==> config.mk <==
export PLATFORM = ihp-sg13g2
export DESIGN_NAME = bit_select_mux
export DESIGN_NICKNAME = d
export VERILOG_FILES = /design/src/rtl/bit_mux_pkg.sv /design/src/rtl/mux4to1.sv /design/src/rtl/bit_select_mux.sv
export SDC_FILE = /design/constraint.sdc
export NUM_CORES = 1
export LEC_CHECK = 0
export BUFFER_PORTS_ARGS = -buffer_cell sg13g2_buf_2
export CELL_PAD_IN_SITES_DETAIL_PLACEMENT = 1
export CELL_PAD_IN_SITES_GLOBAL_PLACEMENT = 1
export CORE_AREA = 20 20 83 86
export DETAILED_ROUTE_END_ITERATION = 10
export DIE_AREA = 0 0 103 106
export GPL_TIMING_DRIVEN = 0
export PLACE_DENSITY = 0.53
export SLEW_MARGIN = 20
export SYNTH_ARGS = -nofsm -noshare
export SYNTH_HDL_FRONTEND = slang
export SYNTH_SLANG_ARGS = --single-unit
==> constraint.sdc <==
create_clock -name clk -period 1.3 [get_ports clk]
set_input_delay 0.26 -clock clk [delete_from_list [all_inputs] [get_ports clk]]
set_output_delay 0.26 -clock clk [all_outputs]
set_load 0.02 [all_outputs]
==> src/rtl/bit_mux_pkg.sv <==
// Shared constants and helpers for the bit-select mux tree.
package bit_mux_pkg;

  localparam int unsigned LEAF_WIDTH = 8;
  localparam int unsigned ROOT_FANIN = 4;

  // Number of 8:1 leaves needed to cover a data word of the given width.
  function automatic int unsigned num_leaves(input int unsigned width);
    return width / LEAF_WIDTH;
  endfunction

endpackage

==> src/rtl/mux4to1.sv <==
// Combinational 4:1 single-bit mux; building block for leaves and root.
module mux4to1 (
  input  logic [3:0] in,
  input  logic [1:0] sel,
  output logic       out
);

  always_comb begin
    out = 1'b0;
    case (sel)
      2'd0:    out = in[0];
      2'd1:    out = in[1];
      2'd2:    out = in[2];
      default: out = in[3];
    endcase
  end

endmodule

==> src/rtl/bit_select_mux.sv <==
// Selects in_data[sel] through an 8:1 leaf / 4:1 root mux tree, with a
// registered copy and valid flag for pipelined read paths.
module bit_select_mux
  import bit_mux_pkg::*;
#(
  parameter int unsigned WIDTH = 32
) (
  input  logic                     clk,
  input  logic                     reset,
  input  logic [WIDTH-1:0]         in_data,
  input  logic [$clog2(WIDTH)-1:0] sel,
  input  logic                     in_valid,
  output logic                     out_comb,
  output logic                     out_q,
  output logic                     out_valid
);

  localparam int unsigned SEL_W  = $clog2(WIDTH);
  localparam int unsigned NLEAF  = num_leaves(WIDTH);
  localparam int unsigned ROOT_W = SEL_W - 3;
  localparam int unsigned NLV    = (ROOT_W + 1) / 2;

  logic [NLEAF-1:0] leaf_y;

  // Each 8:1 leaf is two 4:1 halves joined on sel[2].
  for (genvar k = 0; k < NLEAF; k++) begin : g_leaf
    logic lo_y;
    logic hi_y;

    mux4to1 u_lo (
      .in  (in_data[LEAF_WIDTH*k +: 4]),
      .sel (sel[1:0]),
      .out (lo_y)
    );

    mux4to1 u_hi (
      .in  (in_data[LEAF_WIDTH*k + 4 +: 4]),
      .sel (sel[1:0]),
      .out (hi_y)
    );

    assign leaf_y[k] = sel[2] ? hi_y : lo_y;
  end

  // Root: 4:1 levels on successive sel bit pairs, 2:1 last level if one bit is left.
  if (NLV == 0) begin : g_no_root
    assign out_comb = leaf_y[0];
  end else begin : g_root
    for (genvar l = 0; l < NLV; l++) begin : g_lvl
      localparam int unsigned BITS = ((ROOT_W - 2*l) >= 2) ? 2 : 1;
      localparam int unsigned NIN  = NLEAF >> (2*l);
      localparam int unsigned NOUT = NIN >> BITS;

      logic [NIN-1:0]  x;
      logic [NOUT-1:0] y;

      if (l == 0) begin : g_src_leaf
        assign x = leaf_y;
      end else begin : g_src_lvl
        assign x = g_lvl[l-1].y;
      end

      for (genvar j = 0; j < NOUT; j++) begin : g_node
        if (BITS == 2) begin : g_m4
          mux4to1 u_m4 (
            .in  (x[ROOT_FANIN*j +: ROOT_FANIN]),
            .sel (sel[3 + 2*l +: 2]),
            .out (y[j])
          );
        end else begin : g_m2
          assign y[j] = sel[3 + 2*l] ? x[2*j + 1] : x[2*j];
        end
      end
    end

    assign out_comb = g_lvl[NLV-1].y[0];
  end

  // Capture register; in_valid=0 keeps the last bit but drops valid.
  always_ff @(posedge clk or posedge reset) begin
    if (reset) begin
      out_q     <= 1'b0;
      out_valid <= 1'b0;
    end else if (in_valid) begin
      out_q     <= out_comb;
      out_valid <= 1'b1;
    end else begin
      out_valid <= 1'b0;
    end
  end

endmodule

Yosys cells after proc, flatten, opt, wreduce, memory -nomap -nowiden. Index checks and enable logic that the tools add are counted.

Word-level logic and storage cells: 22. Input port bits: 40. Bits in registers: 2.

Reduce and logical (&&, ||, !) cells: 2. Multiplexer cells: 14. Equality and inequality tests: 4.

Operators with widths (count): one-hot mux 1 bit (3 select lines) (9); two-way mux 1 bit (5); equality test 2 x 1 -> 1 bit (second input constant) (2); equality test 2 bit (second input constant) (2); logical NOT 2 bit (2).

Depth between registers and ports, before layout. Gate-level depths: netlist (run 1).

Word-level depth: 4. Gate-level depth with buffers: 6. Gate-level depth less buffers: 5.

Hierarchy. Synthesis (run 1) repeated with hierarchy kept, for this count alone.

Cells, all modules: 17. Area total of the unflattened synthesis: 537.1 µm².

Modules (own cells, without submodules): mux4to1 (instances 9, cells each 1, area an instance 38.1 µm², seq. area each 0.0 µm²); bit_select_mux (instances 1, cells each 8, area an instance 194.1 µm², seq. area each 98.0 µm²).

Worst setup path after synthesis (run 1). No wires, ideal clock.

Path kind: input -> output. Start point: input port sel[1]. End point: output port out_comb. Data required time: 1.040 ns. Buffers on the path: 1. Slack: 0.198 ns. Stages: 5. Arrival time: 0.842 ns. Path through: buf_8 mux4_1 mux4_1 nor2_2 a21oi_2.

Longest elaborated chain between the ends: 4. Elaborated cells on any way between the ends: 16.

RTL lines: from (decl) (line bit_select_mux.sv:11) `input logic [$clog2(WIDTH)-1:0] sel,`; equality test 2 bit, or another cell as far along (line mux4to1.sv:10) `case (sel)`; one-hot mux 1 bit (3 select lines) (line mux4to1.sv:10); two-way mux 1 bit (line bit_select_mux.sv:42) `assign leaf_y[k] = sel[2] ? hi_y : lo_y;`; one-hot mux 1 bit (3 select lines) * (line mux4to1.sv:10); to (decl) (line bit_select_mux.sv:13) `output logic out_comb,`.

Every way passes the cells marked *; elsewhere a longest branch is shown, timed or not.

Worst setup path after layout (run 1). Ends and elaborated chain as after synthesis.

==> flow_metrics.env, run 1 <==
export IMPL_synthTopCellsByArea="mux4_1 (55%), dfrbpq_1 (16%), mux2_1 (8.7%), buf_16 (7.2%), a21oi_2 (4.6%)"
export IMPL_fin_ws_ns=0.0741
export IMPL_power_switching_mw=0.0649
export IMPL_leakage_nw=174
export IMPL_path_class="in -> out"
export IMPL_holdBufCountCts=0
export IMPL_synth_fp_nets=63
export IMPL_fin_nets=108
export IMPL_yosysWarnings=1
export IMPL_syn2layout_area_growth_pct=62.1
export IMPL_gp_congestion=0.607
export IMPL_rows=16
export IMPL_cts_resized=0
export IMPL_wire_per_inst_um=35.5
export IMPL_firstDrtPassIters=2
export IMPL_drtAntennaViolNets=0
export IMPL_grt_ovfl_total=0
export IMPL_r2r_start="out_q$_DFFE_PP0P_"
export IMPL_hold_class="in -> reg"
export IMPL_intPower_mw=0.219
export IMPL_worst_pin_slew_ns=0.0790
export IMPL_grt_usage_pct=3.00
export IMPL_via_per_inst=5.23
export IMPL_synth_seq_cells=2
export IMPL_drc=0
export IMPL_post_route_min_period_ns=1.23
export IMPL_start_util_pct=16.6
export IMPL_finalHoldViolations=0
export IMPL_ir_drop_mv=0.342
export IMPL_grt_max_degree=9
export IMPL_cellPowerDensity_nw_per_um2=279
export IMPL_cp_max_fo=8
export IMPL_cts_root_buf="buf_2"
export IMPL_setup_tns_ns=0
export IMPL_r2r_setup_slack_ns=0.90
export IMPL_mostFrequentLayoutCells="buf_2 (43), mux4_1 (9), inv_1 (3), mux2_1 (3)"
export IMPL_critPathCaptureType="output pin"
export IMPL_maxCapViolCount=0
export IMPL_core_um2=3770
export IMPL_startpoint="sel[1]"
export IMPL_clk_latency_ns=0.13
export IMPL_nFillCells=284
export IMPL_die_x_um=103
export IMPL_min_period_over_period_pct=94.3
export IMPL_fmax_mhz=816
export IMPL_comb_power_share_pct=44.7
export IMPL_htreeDepth=1
export IMPL_tritoncts="built"
export IMPL_drv_fanout=0
export IMPL_synth_largest_area_cell="mux4_1"
export IMPL_run_status="finished, final reports clean"
export IMPL_slew_headroom_pct=96.8
export IMPL_cts_sinks=2
export IMPL_setup_viol=0
export IMPL_netlist_area_um2=628
export IMPL_via_count=345
export IMPL_tapCellCount=0
export IMPL_die_height_um=106
export IMPL_port_buffers=40
export IMPL_final_common_cell="buf_2"
export IMPL_p_sw_share_pct=22.8
export IMPL_grt_pass1_wl_um=3290
export IMPL_crit_arrival_ns=0.97
export IMPL_clkPwrFrac_pct=22.9
export IMPL_final_layout_size_suffix_gt1_share_pct=72.7
export IMPL_pre_cts_ws_ns=0.0624
export IMPL_numCtsBuffers=3
export IMPL_rsz0062_at_grt="false"
export IMPL_antenna_diode_count=0
export IMPL_crit_required_ns=1.04
export IMPL_drt_initial_drc_count=9
export IMPL_clkTransAtPathRegs_ns=0.02
export IMPL_grt_pass1_vias=432
export IMPL_ys_seq_area_share_pct=15.6
export IMPL_syn_mean_instance_area_um2=27.3
export IMPL_r2r_cells=1
export IMPL_die_area_um2=10900
export IMPL_clock_skew_ns=0
export IMPL_cts_setup_buffers=0
export IMPL_ctsLongestPathBuffers=2
export IMPL_synth_cell_types=9
export IMPL_seq_power_share_pct=32.4
export IMPL_r2r_end="out_q$_DFFE_PP0P_"
export IMPL_antenna_found_initial=0
export IMPL_crit_path_start_kind="primary input"
export IMPL_pin_count=43
export IMPL_wl_um=2340
export IMPL_synthesis_instances=23
export IMPL_synth_top_area_share_pct=54.6
export IMPL_maxSlewViolCount=0
export IMPL_crit_end="out_comb"
[cell families (layout without fill, tap and decap cells)]
kind of cell           Yosys count  count (layout)  synth area share (%)
flip-flops                       2               2                  15.6
multiplexers                    12              12                  63.3
AND/OR/NAND/NOR                  2               2                  2.89
buffers and inverters            5              48                  13.6
AO/OA/AOI/OAI                    2               2                  4.62
[metal layers]
layer	global-route usage [%]	part of all wire, %	wire [um]	vias up
Metal1	-	-	-	193
Metal2	4.87	35	823	152
Metal3	6.75	65	1520	0
Metal4	0	0	0	0
Metal5	0	0	0	-
[worst max-delay path: stages]
cell and delay [ns]:
buf_8 0.08, mux4_1 0.23, mux4_1 0.19, nor2_2 0.06, a21oi_2 0.04, buf_2 0.11
[sequential cells by signal, indices dropped and copies added, names as in the netlist]
name and flops:
out_q 1, out_valid 1
[worst min path at each step]
stage | from | endpoint | slack (ns) | depth (start not counted)
final | in_valid | out_valid$_DFF_PP0_ | 0.23 | 1
after global routing | in_valid | out_valid$_DFF_PP0_ | 0.23 | 1
after CTS | in_valid | out_valid$_DFF_PP0_ | 0.23 | 1
after detailed placement | out_q$_DFFE_PP0P_ | out_q$_DFFE_PP0P_ | 0.31 | 1
after global placement | out_q$_DFFE_PP0P_ | out_q$_DFFE_PP0P_ | 0.31 | 1
after floorplan | in_valid | out_valid$_DFF_PP0_ | 0.29 | 0
[final cells by class]
cell class	count	area, um2	area share (%)
multi-input combinational	16	445	43.7
timing repair buffer	40	363	35.7
buffer	2	68.9	6.77
clock buffer	3	27.2	2.67
inverter	3	16.3	1.60
sequential	2	98.0	9.63
[through the flow]
step	hold slack (ns)	instances	power [mW]	area, um2	util, %
after floorplan	0.292	23	0.166	628	-
after global placement	0.307	63	0.219	991	26.3
after detailed placement	0.310	63	0.221	991	26.3
after CTS	0.231	66	0.287	1020	27.0
after global routing	0.228	66	0.296	1020	27.0
final	0.233	66	0.284	1020	27.0
[power by group through the flow]
stage               Clock (mW)  Sequential, mW  Combinational, mW
floorplan                    0          0.0970             0.0695
global placement             0          0.0927              0.126
detailed placement           0          0.0929              0.128
CTS                     0.0666          0.0924              0.128
global route            0.0692          0.0930              0.134
finish                  0.0652          0.0922              0.127
[Yosys cell counts]
cell type,n
buf_8,1
a21oi_2,2
inv_1,3
nor2_2,1
dfrbpq_1,2
mux2_1,3
buf_16,1
mux4_1,9
nand2_1,1
No activity file was read; power rests on OpenSTA's default activity.
==> inputs of run 2 (changes only) <==
- CORE_AREA: 20 20 83 86 -> 18 18 81 84
- DIE_AREA: 0 0 103 106 -> 0 0 99 102
==> run 2 against run 1 <==
  * First-iteration DRC count increased to 3.6 times the previous value
  * Global-route usage grew 0.29 points
  * Register-to-register slack hardly changed
  * Count of clock-buffer cells in the layout unchanged
  * Combinational power about the same
  * Total power is 0.64% higher
  * Sequential power is essentially flat
  * Hold slack got worse by 0.0055 ns
  * Critical endpoint unchanged
  * Largest cell class unchanged
  * Highest routed layer unchanged
==> flow_metrics.env, run 2 (synthesis results as in run 1) <==
export IMPL_via_per_inst=5.15
export IMPL_crit_path_start_kind="primary input"
export IMPL_die_height_um=102
export IMPL_holdBufCountCts=0
export IMPL_cts_setup_buffers=0
export IMPL_r2r_setup_slack_ns=0.91
export IMPL_grt_pass1_vias=456
export IMPL_cellPowerDensity_nw_per_um2=281
export IMPL_wl_um=2370
export IMPL_gp_congestion=0.618
export IMPL_tritoncts="built"
export IMPL_leakage_nw=188
export IMPL_ctsLongestPathBuffers=2
export IMPL_grt_usage_pct=3.29
export IMPL_die_area_um2=10100
export IMPL_syn2layout_area_growth_pct=62.1
export IMPL_fmax_mhz=817
export IMPL_port_buffers=40
export IMPL_maxSlewViolCount=0
export IMPL_cts_root_buf="buf_2"
export IMPL_htreeDepth=1
export IMPL_antenna_found_initial=0
export IMPL_rows=17
export IMPL_drtAntennaViolNets=0
export IMPL_fin_util_pct=25.4
export IMPL_wire_per_inst_um=35.8
export IMPL_via_count=340
export IMPL_setup_viol=0
export IMPL_setup_tns_ns=0
export IMPL_antenna_diode_count=0
export IMPL_start_util_pct=15.7
export IMPL_core_um2=4010
export IMPL_final_common_cell="buf_2"
export IMPL_fin_nets=108
export IMPL_grt_ovfl_total=0
export IMPL_run_status="finished, final reports clean"
export IMPL_clkTransAtPathRegs_ns=0.02
export IMPL_die_x_um=99
export IMPL_drc=0
export IMPL_mostFrequentLayoutCells="buf_2 (43), mux4_1 (9), inv_1 (3), mux2_1 (3)"
export IMPL_clk_latency_ns=0.13
export IMPL_min_period_over_period_pct=94.2
export IMPL_post_route_min_period_ns=1.22
export IMPL_cts_resized=0
export IMPL_largestRegisters="out_q (1), out_valid (1)"
export IMPL_pin_count=43
export IMPL_drt_initial_drc_count=32
export IMPL_tapCellCount=0
export IMPL_path_class="in -> out"
export IMPL_total_power_mw=0.286
export IMPL_grt_max_degree=9
export IMPL_crit_required_ns=1.04
export IMPL_firstDrtPassIters=3
export IMPL_finalHoldViolations=0
export IMPL_maxCapViolCount=0
export IMPL_grt_pass1_wl_um=3360
export IMPL_ir_drop_mv=0.562
export IMPL_slew_headroom_pct=96.7
export IMPL_fin_ws_ns=0.0756
export IMPL_cts_sinks=2
export IMPL_pre_cts_ws_ns=0.0698
export IMPL_clock_skew_ns=0
export IMPL_crit_arrival_ns=0.96
export IMPL_worst_pin_slew_ns=0.0815
export IMPL_drv_fanout=0
export IMPL_cp_max_fo=8
export IMPL_rsz0062_at_grt="false"
export IMPL_numCtsBuffers=3
export IMPL_critPathCaptureType="output pin"
export IMPL_hold_class="in -> reg"
export IMPL_final_layout_size_suffix_gt1_share_pct=72.7
export IMPL_hold_ws_ns=0.227
[run 2: layout make-up]
class / count / area, um2
clock buffer: 3 / 27.2
timing repair buffer: 40 / 363
fill: 300 / 2990
inverter: 3 / 16.3
buffer: 2 / 68.9
sequential: 2 / 98.0
multi-input combinational: 16 / 445
[run 2: through the flow]
stage                     instance area, um2  std cells
after global placement                   991         63
after global routing                    1020         66
after floorplan                          628         23
after detailed placement                 991         63
final                                   1020         66
after CTS                               1020         66
[run 2: critical path, stage by stage]
cell	delay (ns)
buf_8	0.08
mux4_1	0.23
mux4_1	0.19
nor2_2	0.06
a21oi_2	0.04
buf_2	0.11
[run 2: final timing paths]
| path | startpoint | to | depth (start not counted) |
|---|---|---|---|
| max | sel[1] | out_comb | 6 |
| min | in_valid | out_valid$_DFF_PP0_ | 1 |
| max reg2reg | out_q$_DFFE_PP0P_ | out_q$_DFFE_PP0P_ | 1 |
| min reg2reg | out_q$_DFFE_PP0P_ | out_q$_DFFE_PP0P_ | 1 |
| max in group asynchronous | reset | out_q$_DFFE_PP0P_ | 2 |
| min in group asynchronous | reset | out_valid$_DFF_PP0_ | 2 |
[run 2: layer usage]
| layer | global-route usage (%) | wire (um) | vias to the layer above |
|---|---|---|---|
| Metal1 | - | - | 194 |
| Metal2 | 5.78 | 831 | 146 |
| Metal5 | 0 | 0 | - |
| Metal4 | 0 | 0 | 0 |
| Metal3 | 7.13 | 1530 | 0 |
[run 2: report_power, final]
part           total [mW]  switching, mW  internal (mW)
Clock              0.0672         0.0223         0.0447
Combinational       0.127         0.0425         0.0842
Sequential         0.0922        0.00177         0.0905
Total               0.286         0.0666          0.219
